--- src/rtl/lfsr_pkg.sv ---
// Shared types, maximal-length tap table and the LFSR step function.
package lfsr_pkg;

  typedef enum logic [1:0] {
    IDLE  = 2'd0,
    ARMED = 2'd1,
    RUN   = 2'd2
  } state_e;

  // Maximal-length XNOR tap masks, bit i set = state[i] feeds the XNOR.
  // Shift direction is towards the MSB with feedback into bit 0.
  localparam logic [32:3][31:0] MAXLEN_TAPS = {
    32'h8020_0003,  // 32
    32'h4800_0000,  // 31
    32'h2000_0029,  // 30
    32'h1400_0000,  // 29
    32'h0900_0000,  // 28
    32'h0400_0013,  // 27
    32'h0200_0023,  // 26
    32'h0120_0000,  // 25
    32'h00E1_0000,  // 24
    32'h0042_0000,  // 23
    32'h0030_0000,  // 22
    32'h0014_0000,  // 21
    32'h0009_0000,  // 20
    32'h0004_0023,  // 19
    32'h0002_0400,  // 18
    32'h0001_2000,  // 17
    32'h0000_D008,  // 16
    32'h0000_6000,  // 15
    32'h0000_2015,  // 14
    32'h0000_100D,  // 13
    32'h0000_0829,  // 12
    32'h0000_0500,  // 11
    32'h0000_0240,  // 10
    32'h0000_0110,  // 9
    32'h0000_00B8,  // 8
    32'h0000_0060,  // 7
    32'h0000_0030,  // 6
    32'h0000_0014,  // 5
    32'h0000_000C,  // 4
    32'h0000_0006   // 3
  };

  // One LFSR step on a 32-bit container; caller truncates to its width.
  // Taps only cover the caller's width, so upper zero bits never feed back.
  function automatic logic [31:0] lfsr_next(input logic [31:0] s, input logic [31:0] taps);
    return {s[30:0], ~^(s & taps)};
  endfunction

endpackage

--- src/rtl/lfsr_core.sv ---
// Free-running XNOR LFSR with seed load; an all-ones seed would lock up, so it maps to zero.
module lfsr_core
  import lfsr_pkg::*;
#(
  parameter int                WIDTH = 7,
  parameter logic [WIDTH-1:0]  TAPS  = WIDTH'(MAXLEN_TAPS[WIDTH])
) (
  input  logic             clk,
  input  logic             rst_n,
  input  logic             seed_load,
  input  logic [WIDTH-1:0] seed,
  output logic [WIDTH-1:0] state
);

  logic [WIDTH-1:0] state_q, state_d;

  // Seed load wins over stepping; lockup seed is swapped for the reset value.
  always_comb begin
    state_d = WIDTH'(lfsr_next(32'(state_q), 32'(TAPS)));
    if (seed_load) state_d = (seed == '1) ? '0 : seed;
  end

  // LFSR state register.
  always_ff @(posedge clk or negedge rst_n) begin
    if (!rst_n) state_q <= '0;
    else        state_q <= state_d;
  end

  assign state = state_q;

endmodule

--- src/rtl/lfsr_delay_gen.sv ---
// Random delay generator: samples the LFSR on start, counts down in ticks, then enables RUN.
module lfsr_delay_gen
  import lfsr_pkg::*;
#(
  parameter int                WIDTH      = 7,
  parameter logic [WIDTH-1:0]  TAPS       = WIDTH'(MAXLEN_TAPS[WIDTH]),
  parameter int                RANGE_BITS = 7,
  parameter int                MIN_DELAY  = 500,
  parameter int                CNT_W      = 12
) (
  input  logic             clk,
  input  logic             rst_n,
  input  logic             seed_load,
  input  logic [WIDTH-1:0] seed,
  input  logic             start,
  input  logic             abort,
  input  logic             tick,
  output logic [WIDTH-1:0] rand_out,
  output logic [CNT_W-1:0] delay_val,
  output logic             busy,
  output logic             done,
  output logic             cenable
);

  if (WIDTH < 3 || WIDTH > 32) begin : g_bad_width
    $error("lfsr_delay_gen: WIDTH must be in 3..32");
  end
  if (RANGE_BITS < 1 || RANGE_BITS > WIDTH) begin : g_bad_range
    $error("lfsr_delay_gen: RANGE_BITS must be in 1..WIDTH");
  end
  if (MIN_DELAY < 1) begin : g_bad_min
    $error("lfsr_delay_gen: MIN_DELAY must be >= 1");
  end
  if (longint'(MIN_DELAY) + (longint'(1) << RANGE_BITS) - 1 >= (longint'(1) << CNT_W))
  begin : g_bad_cnt
    $error("lfsr_delay_gen: CNT_W too narrow for MIN_DELAY + 2**RANGE_BITS - 1");
  end

  localparam logic [CNT_W-1:0] MIN_D = CNT_W'(MIN_DELAY);

  logic [WIDTH-1:0] lfsr_s;
  state_e           state_q, state_d;
  logic [CNT_W-1:0] delay_q, delay_d, arm_delay;
  logic [WIDTH-1:0] rand_q, rand_d;
  logic             done_q, done_d;

  lfsr_core #(.WIDTH(WIDTH), .TAPS(TAPS)) u_lfsr (
    .clk       (clk),
    .rst_n     (rst_n),
    .seed_load (seed_load),
    .seed      (seed),
    .state     (lfsr_s)
  );

  // Countdown loaded on an accepted start, from the pre-step LFSR value.
  assign arm_delay = MIN_D + CNT_W'(lfsr_s[RANGE_BITS-1:0]);

  // Next state: abort beats start beats tick; start while ARMED is ignored.
  always_comb begin
    state_d = state_q;
    delay_d = delay_q;
    rand_d  = rand_q;
    done_d  = 1'b0;
    unique case (state_q)
      IDLE, RUN: begin
        if (abort) begin
          state_d = IDLE;
        end else if (start) begin
          state_d = ARMED;
          rand_d  = lfsr_s;
          delay_d = arm_delay;
        end
      end
      ARMED: begin
        if (abort) begin
          state_d = IDLE;
          delay_d = '0;
        end else if (tick) begin
          if (delay_q <= CNT_W'(1)) begin
            state_d = RUN;
            delay_d = '0;
            done_d  = 1'b1;
          end else begin
            delay_d = delay_q - CNT_W'(1);
          end
        end
      end
      default: begin
        state_d = IDLE;
        delay_d = '0;
      end
    endcase
  end

  // FSM, countdown and captured-sample registers.
  always_ff @(posedge clk or negedge rst_n) begin
    if (!rst_n) begin
      state_q <= IDLE;
      delay_q <= '0;
      rand_q  <= '0;
      done_q  <= 1'b0;
    end else begin
      state_q <= state_d;
      delay_q <= delay_d;
      rand_q  <= rand_d;
      done_q  <= done_d;
    end
  end

  assign rand_out  = rand_q;
  assign delay_val = delay_q;
  assign busy      = (state_q == ARMED);
  assign cenable   = (state_q == RUN);
  assign done      = done_q;

endmodule

--- config.mk ---
export PLATFORM = ihp-sg13g2
export DESIGN_NAME = lfsr_delay_gen
export DESIGN_NICKNAME = d
export VERILOG_FILES = /design/src/rtl/lfsr_pkg.sv /design/src/rtl/lfsr_core.sv /design/src/rtl/lfsr_delay_gen.sv
export SDC_FILE = /design/constraint.sdc
export NUM_CORES = 1
export LEC_CHECK = 0
export BUFFER_PORTS_ARGS = -buffer_cell sg13g2_buf_4
export CAP_MARGIN = 30
export CORE_ASPECT_RATIO = 1.5
export CORE_MARGIN = 35
export CORE_UTILIZATION = 40
export DETAILED_ROUTE_END_ITERATION = 10
export GPL_TIMING_DRIVEN = 0
export SYNTH_ARGS = -nofsm -noshare
export SYNTH_HDL_FRONTEND = slang
export SYNTH_HIERARCHICAL = 1
export SYNTH_SLANG_ARGS = --single-unit
--- constraint.sdc ---
create_clock -name clk -period 1.2 [get_ports clk]
set_input_delay 0.12 -clock clk [delete_from_list [all_inputs] [get_ports clk]]
set_output_delay 0.12 -clock clk [all_outputs]
set_load 0.05 [all_outputs]
-- Word-level counts from Yosys, hierarchy flattened
Index checks and enable logic that the tools add are counted.
W data, S select, Z words.
- logic and storage cells: 41
- output and inout port bits: 22
- flip-flop bits (word level): 29
- input bits: 13
- bitwise operators: 1
- $lt $le $gt $ge: 1
- mux-type cells: 18
- eq/ne operators: 8
- add/sub/neg operators: 2
- reductions and logical operators: 6
- operators by type and width (kind ; number):
    $mux W12 ; 5
    $reduce_xnor A32 Y1 ; 1
    $pmux W12 S2 ; 1
    $mux W7 ; 2
    $le A12 B1 Y1 const B ; 1
    $sub A12 B1 Y12 const B ; 1
    $add A9 B7 Y10 const A ; 1
    $mux W2 ; 5
    $reduce_and A3 Y1 ; 3
    $eq A7 B7 Y1 const B ; 1
    $ne A3 B3 Y1 const B ; 2
    $mux W1 ; 4
    $ne A2 B2 Y1 const B ; 2
    $pmux W2 S2 ; 1
    $ne A3 B2 Y1 const B ; 1
    $eq A2 B1 Y1 const B ; 1
    $eq A2 B2 Y1 const B ; 1
    $logic_not A2 Y1 ; 1
    $reduce_or A2 Y1 ; 1
    $not A1 Y1 ; 1

-- Longest topological paths before layout
Gate-level depths: netlist of the first run.
- depth in word-level cells: 5
- depth in mapped cells: 5
- gate-level depth less buffers: 5

-- Modules after synthesis
The synthesis of the first run kept the hierarchy.
- modules (own cells, without submodules) (module ; seq. area each (µm²) ; area an instance (µm²) ; cells each ; instances):
    lfsr_delay_gen ; 1077.8 ; 2115.2 ; 124 ; 1
    lfsr_core ; 342.9 ; 575.2 ; 33 ; 1

-- Worst setup path after synthesis of the first run
Ideal clock, no wire load.
- path kind: register -> register
- from: register state_q[0]
- to: register delay_q[0] (netlist: delay_val[0])
- data required time: 1.083 ns
- buffers on the path: 0
- slack: 0.000 ns
- period minus slack after synthesis: 1.200 ns
- arrival: 1.082 ns
- library setup time: 0.117 ns
- stages on the path, launching flop included: 6
- cell sequence: dfrbpq_1 -> nor2b_2 -> nand2b_2 -> nor3_2 -> mux2_1 -> a21o_1
- elaborated cells between the ends (all ways): 9
- those cells by class: 5 x eq/ne; 1 x mux; 3 x reduce/logical
- RTL lines (what ; RTL line ; text):
    start: declaration ; lfsr_delay_gen.sv:42 ; state_e state_q, state_d;
    start signal: assignment ; lfsr_delay_gen.sv:103 ; state_q <= state_d;
    $eq A2 B1 Y1 (*) ; n/a ;
    via busy ; lfsr_delay_gen.sv:20 ; output logic busy,
    $ne A3 B3 Y1 (no line) ; n/a ;
    $reduce_and A3 Y1 (no line) ; n/a ;
    end signal: assignment ; lfsr_delay_gen.sv:104 ; delay_q <= delay_d;
    end: declaration ; lfsr_delay_gen.sv:43 ; logic [CNT_W-1:0] delay_q, delay_d, arm_delay;
Mark *: on every way through the listed nets, which the timed path passes. The rest lies on a longest branch.
A chain may end at the register's enable or synchronous reset.

-- Final worst setup path of the first run
- from: register delay_q[9] (netlist: delay_val[9])
- to: register delay_q[0] (netlist: delay_val[0])
- word-level cells in the longest chain between the ends: 5
- RTL lines (what ; RTL line ; text):
    $le A12 B1 Y1 ; lfsr_delay_gen.sv:79 ; if (delay_q <= CNT_W'(1)) begin
    $mux W12 ; lfsr_delay_gen.sv:79 ;
    $mux W12 ; lfsr_delay_gen.sv:78 ; end else if (tick) begin
    $mux W12 ; lfsr_delay_gen.sv:75 ; if (abort) begin
    $pmux W12 S2 ; lfsr_delay_gen.sv:64 ; unique case (state_q)
Every way passes these cells. The select of a mux whose other input is x is not followed.

==> impl_metrics.yaml, run 1 <==
final_layout:
  drive_gt1_share_pct: 27.3
  diodes: 0
  area_delta_synth_final_pct: 28.1
  fin_util_pct: 54.6
  layout_commonest_cell: "buf_4"
  final_area_um2: 3450
  final_cell_mix: "buf_4 (44), dfrbpq_1 (26), o21ai_1 (17)"
  fin_nets: 228
timing:
  worst_pin_slew_ps: 315
  max_slew_margin_pct: 87.4
  setup_viol: 0
  worst_hold_slack_ps: 45.6
  finClkSkew_ps: 4.02
  final-hold-violation-count: 0
  finalSetupTns_ps: 0
  slew_viol_final: 0
  fin_ws_ps: 62.6
  drv_fanout: 0
  finalCriticalPeriod_ps: 1140
  fin_crit_sh_pct: 94.8
  timing.fmax_mhz: 879
detailed_routing:
  wl_per_cell_um: 28.7
  via_per_inst: 6.22
  drc_errors: 0
  route.metal4.wl_um: 259
  routed_wl_um: 6200
  drt_pass1_iterations: 4
  antenna_left: 0
  drt_iter0_drc: 57
  num_vias: 1343
  wl_metal2_um: 3400
  wl_metal3_um: 2540
floorplan:
  fp.dieW_um: 137
  taps: 0
  rows: 25
  fp.dieH_um: 170
  core-area_um2: 6310
  start_util_pct: 42.7
  die_area_um2: 23300
  ios: 35
global_route:
  busiest_layer: "Metal2"
  grt_pass1_vias: 1346
  gr-total-overflow: 0
  grt_usage_pct: 3.77
  grt_use_metal2_pct: 10.1
  grt_max_degree: 9
  grt_util_metal3_pct: 5.40
  antenna_found_initial: 0
  grt_pass1_wl_um: 9500
  metal4_usage_pct: 0.174
cts:
  cts_tree: "done"
  h-tree-depth: 3
  cts.sinks: 29
  cts_hold_buf: 0
  cts-root-buf: "buf_4"
  cts_buffers: 9
  clk_pin_slew_ps: 40
  clock_latency_ps: 220
  clock_path_buffers: 2
logic_synthesis:
  synth_top_area_share_pct: 52.8
  synthCells: 157
  synth-seq-cells: 29
  synth_area_leaders: "dfrbpq_1 (53%), mux2_1 (6.1%), o21ai_1 (5.7%)"
  ys_warn_count: 4
  synth_top_area_cell: "dfrbpq_1"
  ys_seq_area_share_pct: 52.8
  syn_avg_cell_area_um2: 17.1
  syn_area_um2: 2690
  synth_cell_type_count: 28
  synth_nets: 170
outcome:
  outcome: "finished, final reports clean"
power_and_ir_drop:
  power_frac_comb_pct: 31.3
  powerDensity_nw_per_um2: 930
  swShare_pct: 30.0
  power_frac_seq_pct: 52.8
  leakagePower_nw: 200
  p_int_w: 0.00224
  p_switching_w: 0.000961
  vdd_ir_drop_max_uv: 10400
  clkPwrFrac_pct: 15.9
placed_design:
  post_dp_cell_area_um2: 3250
  dp_hpwl_um: 5070
  place_ws_ps: -122
  port_buffers: 34
  place.gp.congestion: 0.508
run:
  cap_violations: 0
setup_path:
  crit_fanout: 8
  critical_path.startpoint_type: "register"
  crit_path_end_kind: "register"
  arrival_ps: 1250
  required_ps: 1310
  critical_path_class: "register to register"
min_path:
  hold_class: "primary input to register"
-- Yosys cell counts, drive strengths merged --
master	number
o21ai	17
nor2	11
a21o	3
nor4	3
nor3	4
nor2b	3
a22oi	10
nand4	2
inv	11
buf	3
nand2b	11
nand3	4
a21oi	8
dfrbpq	29
or2	1
or4	3
nand2	16
xor2	2
mux2	9
xnor2	3
or3	1
and2	3
-- through the flow --
step	instances	power, W
floorplan	157	0.00230
global placement	191	0.00267
detailed placement	200	0.00270
CTS	213	0.00323
global route	216	0.00336
finish	216	0.00320
-- power groups by stage --
stage | combinational [W] | sequential (W) | clock [W]
floorplan | 0.000373 | 0.00193 | 0
global placement | 0.000974 | 0.00169 | 0
detailed placement | 0.000997 | 0.00170 | 0
CTS | 0.00101 | 0.00169 | 0.000522
global route | 0.00108 | 0.00171 | 0.000567
finish | 0.00100 | 0.00169 | 0.000508
-- worst paths after layout --
| path | cells past startpoint | endpoint | slack (ps) | start |
|---|---|---|---|---|
| min | 2 | state_q[1] | 50 | abort |
| max | 6 | delay_val[0] | 60 | delay_val[9] |
| max reg2reg | 6 | delay_val[0] | 60 | delay_val[9] |
| min reg2reg | 1 | delay_val[11] | 290 | delay_val[11] |
| max in group asynchronous | 3 | u_lfsr/state[0] | 570 | rst_n |
| min in group asynchronous | 2 | delay_val[6] | 280 | rst_n |
-- registers in the layout (all words and copies together), names as in the netlist --
register,cells
delay_val,12
rand_out,7
u_lfsr/state,7
state_q,2
done,1
-- cell type report --
| cell class | instances | area [um2] |
|---|---|---|
| inverter | 11 | 59.9 |
| sequential | 29 | 1430 |
| clock inverter | 3 | 16.3 |
| buffer | 3 | 23.6 |
| timing repair buffer | 47 | 599 |
| multi-input combinational | 114 | 1190 |
| clock buffer | 9 | 131 |
| fill | 349 | 2860 |
-- cell families (layout without fill, tap and decap cells) --
kind of cell | Yosys count | after routing | synth area share [%]
muxes | 9 | 9 | 6.07
buffers and inverters | 14 | 73 | 3.10
AOI/OAI and AO/OA | 38 | 38 | 13.9
DFF | 29 | 29 | 52.8
xor gates and xnor gates | 5 | 5 | 2.70
and+or+nand+nor | 62 | 62 | 21.4
-- timing repair --
item	CTS	global route
setup buffers	1	3
pin swaps	1	2
setup endpoints to repair	11	10
resized for setup	5	3
-- layer usage --
| metal | up-vias | share of wire [%] |
|---|---|---|
| Metal1 | 690 | - |
| Metal2 | 625 | 55 |
| Metal3 | 28 | 41 |
| Metal4 | 0 | 4.2 |
| Metal5 | - | 0 |
-- critical path, cell delays in order, from the launching register on --
cell and delay (ps):
dfrbpq_1 210, or4_1 260, nor3_2 140, nor3_2 80
buf_4 100, mux2_1 120, a21o_1 110
(Power assumes the default switching activity.)
==> run 2: changes to the inputs <==
--- a/config.mk
+++ b/config.mk
@@ -9,9 +9,10 @@
 export CAP_MARGIN = 30
 export CORE_ASPECT_RATIO = 1.5
 export CORE_MARGIN = 35
-export CORE_UTILIZATION = 40
+export CORE_UTILIZATION = 30
 export DETAILED_ROUTE_END_ITERATION = 10
 export GPL_TIMING_DRIVEN = 0
+export PLACE_DENSITY = 0.48
 export SYNTH_ARGS = -nofsm -noshare
 export SYNTH_HDL_FRONTEND = slang
 export SYNTH_HIERARCHICAL = 1
==> impl_metrics.yaml, run 2 (synthesis results as in run 1) <==
outcome:
  outcome: "finished, final reports clean"
floorplan:
  fp.dieH_um: 186
  taps: 0
  fp.dieW_um: 147
  core-area_um2: 8470
  rows: 29
  die_area_um2: 27400
  ios: 35
  start_util_pct: 31.8
detailed_routing:
  antenna_left: 0
  wl_metal3_um: 2750
  wl_metal2_um: 3430
  drt_iter0_drc: 53
  highest_layer: "Metal4"
  wl_per_cell_um: 29.8
  route.metal4.wl_um: 433
  routed_wl_um: 6610
  num_vias: 1375
  drc_errors: 0
  via_per_inst: 6.19
  drt_pass1_iterations: 4
global_route:
  grt_usage_pct: 3.39
  grt_pass1_wl_um: 9920
  antenna_found_initial: 0
  grt_pass1_vias: 1405
  gr-total-overflow: 0
  grt_max_degree: 9
timing:
  fin_crit_sh_pct: 94.3
  max_slew_margin_pct: 87.8
  drv_fanout: 0
  final-hold-violation-count: 0
  slew_viol_final: 0
  setup_viol: 0
  finalSetupTns_ps: 0
  finalCriticalPeriod_ps: 1130
  fin_ws_ps: 67.8
  worst_pin_slew_ps: 306
  timing.fmax_mhz: 883
  finClkSkew_ps: 6.58
power_and_ir_drop:
  p_int_w: 0.00227
  swShare_pct: 30.4
  leakagePower_nw: 326
  power_frac_seq_pct: 51.9
  power_frac_comb_pct: 32.3
  vdd_ir_drop_max_uv: 4170
  powerDensity_nw_per_um2: 930
  total_power_w: 0.00326
  clkPwrFrac_pct: 15.9
  p_switching_w: 0.000992
cts:
  clk_pin_slew_ps: 40
  cts_buffers: 9
  cts_hold_buf: 0
  clock_latency_ps: 220
  cts.sinks: 29
  clock_path_buffers: 2
  h-tree-depth: 3
  cts_tree: "done"
  cts-root-buf: "buf_4"
setup_path:
  required_ps: 1310
  critical_path.startpoint_type: "register"
  arrival_ps: 1250
  critical_path_class: "register to register"
  crit_path_end_kind: "register"
  crit_fanout: 4
final_layout:
  diodes: 0
  layout_commonest_cell: "buf_4"
  fin_util_pct: 41.4
  fillers: 551
  area_delta_synth_final_pct: 30.4
  largest_reg_flops: 12
  drive_gt1_share_pct: 27.9
  final_area_um2: 3510
  final_cell_mix: "buf_4 (44), dfrbpq_1 (25), o21ai_1 (17)"
  fin_nets: 234
placed_design:
  dp_hpwl_um: 5270
  post_dp_cell_area_um2: 3260
  place_ws_ps: -166
  port_buffers: 34
  place.gp.congestion: 0.511
run:
  cap_violations: 0
min_path:
  hold_class: "primary input to register"
==> run 2: cell count changes in the layout (fill, tap and decap cells not counted) <==
cell      change
dfrbpq_1      -1
buf_1         +4
buf_2         +1
dfrbpq_2      +1
buf_8         +1
==> run 2: cell type report <==
cell class | instances | area (um2) | area share (%)
inverters | 11 | 59.9 | 1.71
clock buffers | 9 | 131 | 3.72
plain buffers | 3 | 23.6 | 0.672
flip-flops and latches | 29 | 1430 | 40.7
clock inverters | 3 | 16.3 | 0.465
repair buffers | 53 | 660 | 18.8
multi-input cells | 114 | 1190 | 33.9
==> run 2: worst max-delay path, stage by stage, from the launching register on <==
cell and delay [ps]:
dfrbpq_2 200, or4_1 260, nor3_2 160, buf_2 140
buf_8 80, nand2_1 60, a21o_1 120
==> run 2: worst paths after layout <==
kind	start	slack [ps]	cells after the start	endpoint
max in group asynchronous	rst_n	630	3	rand_out[0]
hold reg to reg	delay_val[11]	300	1	delay_val[11]
setup reg to reg	delay_val[9]	70	6	state_q[0]
setup / recovery	delay_val[9]	70	6	state_q[0]
min in group asynchronous	rst_n	260	2	delay_val[6]
hold / removal	abort	40	2	state_q[1]
==> run 2: routing by layer <==
metal / vias to the layer above / GRT usage, %
Metal4: 0 / 0.181
Metal1: 705 / -
Metal5: - / 0
Metal3: 46 / 5.06
Metal2: 624 / 8.77
==> run 2: power groups by stage <==
stage / combinational (W) / clock, W / sequential [W]
3_5_place_dp: 0.00100 / 0 / 0.00170
3_3_place_gp: 0.000988 / 0 / 0.00170
6_report: 0.00105 / 0.000518 / 0.00169
2_1_floorplan: 0.000373 / 0 / 0.00193
4_1_cts: 0.00105 / 0.000533 / 0.00169
5_1_grt: 0.00114 / 0.000575 / 0.00172
==> run 2: stage by stage <==
| step | std cells | hold WS (ps) |
|---|---|---|
| 2_1_floorplan | 157 | 173 |
| 3_3_place_gp | 191 | 265 |
| 3_5_place_dp | 201 | 269 |
| 4_1_cts | 215 | 26.3 |
| 5_1_grt | 222 | 28.1 |
| 6_report | 222 | 36.4 |
==> run 2: timing repair <==
item                                    4_1_cts  5_1_grt
resized for setup                             6        4
gates cloned                                  0        0
setup buffers                                 2        7
pin swaps                                     1        4
endpoints found under the setup margin       12       15
==> run 3: changes to the inputs <==
--- a/config.mk
+++ b/config.mk
@@ -12,7 +12,7 @@
 export CORE_UTILIZATION = 30
 export DETAILED_ROUTE_END_ITERATION = 10
 export GPL_TIMING_DRIVEN = 0
-export PLACE_DENSITY = 0.48
+export PLACE_DENSITY = 0.51
 export SYNTH_ARGS = -nofsm -noshare
 export SYNTH_HDL_FRONTEND = slang
 export SYNTH_HIERARCHICAL = 1
==> impl_metrics.yaml, run 3 (synthesis results as in run 1) <==
outcome:
  outcome: "finished, final reports clean"
floorplan:
  rows: 29
  die_area_um2: 27400
  taps: 0
  fp.dieW_um: 147
  start_util_pct: 31.8
  core-area_um2: 8470
  ios: 35
  fp.dieH_um: 186
power_and_ir_drop:
  powerDensity_nw_per_um2: 933
  power_frac_comb_pct: 31.2
  power_frac_seq_pct: 52.5
  clkPwrFrac_pct: 16.3
  swShare_pct: 30.4
  leakagePower_nw: 330
  vdd_ir_drop_max_uv: 15500
  total_power_w: 0.00323
  p_switching_w: 0.000980
  p_int_w: 0.00225
timing:
  fin_crit_sh_pct: 96.0
  drv_fanout: 0
  setup_viol: 0
  rsz0062_at_grt: "false"
  finClkSkew_ps: 8.05
  worst_pin_slew_ps: 324
  worst_hold_slack_ps: 37.8
  max_slew_margin_pct: 87.1
  final-hold-violation-count: 0
  slew_viol_final: 0
  timing.fmax_mhz: 868
  finalCriticalPeriod_ps: 1150
global_route:
  antenna_found_initial: 0
  gr-total-overflow: 0
  grt_usage_pct: 3.31
  grt_max_degree: 9
  grt_pass1_wl_um: 9730
  grt_pass1_vias: 1337
setup_path:
  crit_path_end_kind: "register"
  critical_path_class: "register to register"
  crit_fanout: 8
  arrival_ps: 1270
  required_ps: 1320
  critical_path.startpoint_type: "register"
final_layout:
  fin_nets: 230
  largest_reg_flops: 12
  final_cell_mix: "buf_4 (44), dfrbpq_1 (27), o21ai_1 (17)"
  layout_commonest_cell: "buf_4"
  drive_gt1_share_pct: 27.1
  area_delta_synth_final_pct: 28.5
  diodes: 0
detailed_routing:
  wl_per_cell_um: 29.7
  via_per_inst: 6.32
  routed_wl_um: 6470
  antenna_left: 0
  drt_pass1_iterations: 4
  num_vias: 1378
  drt_iter0_drc: 56
  drc_errors: 0
cts:
  clock_path_buffers: 2
  h-tree-depth: 3
  cts_hold_buf: 0
  clk_pin_slew_ps: 40
  cts_tree: "done"
  cts_buffers: 9
  cts-root-buf: "buf_4"
  cts.sinks: 29
  clock_latency_ps: 230
min_path:
  hold_class: "primary input to register"
placed_design:
  dp_hpwl_um: 5180
  place.gp.congestion: 0.509
  port_buffers: 34
run:
  cap_violations: 0
==> run 3: power by group through the flow <==
stage	registers [W]	logic (W)	clock network, W
finish	0.00169	0.00101	0.000526
detailed placement	0.00170	0.000997	0
floorplan	0.00193	0.000373	0
global route	0.00172	0.00109	0.000580
CTS	0.00170	0.00102	0.000536
global placement	0.00170	0.000983	0
==> run 3: per-stage QoR <==
stage / setup slack (ps) / util (%) / instance area [um2] / cells / TNS, ps
floorplan: 0.433 / - / 2690 / 157 / 0
global placement: -58.2 / 37.6 / 3180 / 191 / -58.4
detailed placement: -174 / 38.4 / 3250 / 200 / -1240
CTS: 7.37 / 40.5 / 3430 / 215 / 0
global route: 0.413 / 40.8 / 3460 / 218 / 0
finish: 47.4 / 40.8 / 3460 / 218 / 0
==> run 3: path summary, 6_finish.rpt <==
kind,start,to,slack [ps],depth (start not counted)
min in group asynchronous,rst_n,delay_val[6],280,2
max reg2reg,delay_val[2],delay_val[0],50,6
max in group asynchronous,rst_n,u_lfsr/state[0],570,3
min,abort,state_q[1],40,2
min reg2reg,delay_val[11],delay_val[11],300,1
max,delay_val[2],delay_val[0],50,6
==> run 3: layer usage <==
layer	share of wire, %	vias to the layer above	wire length (um)	global-route usage (%)
Metal1	-	699	-	-
Metal4	3.8	0	249	0.0821
Metal5	0	-	0	0
Metal2	53	638	3450	8.59
Metal3	43	41	2770	4.98
==> run 3: critical path, stage by stage (launching register included) <==
cell,delay [ps]
dfrbpq_2,210
or4_2,280
nor3_2,140
nor3_2,80
buf_4,110
mux2_1,120
a21o_1,100
==> run 3: layout make-up <==
class | instances | area (um2)
buffer | 3 | 23.6
clock buffer | 9 | 131
clock inverter | 3 | 16.3
fill | 548 | 5010
inverter | 11 | 59.9
multi-input combinational | 114 | 1190
sequential | 29 | 1420
timing repair buffer | 49 | 617
==> run 3: timing repair <==
action,CTS,global route
pin swaps,1,1
setup buffers,3,3
gates resized for setup,5,2
gates cloned,0,0
setup endpoints to repair,12,13
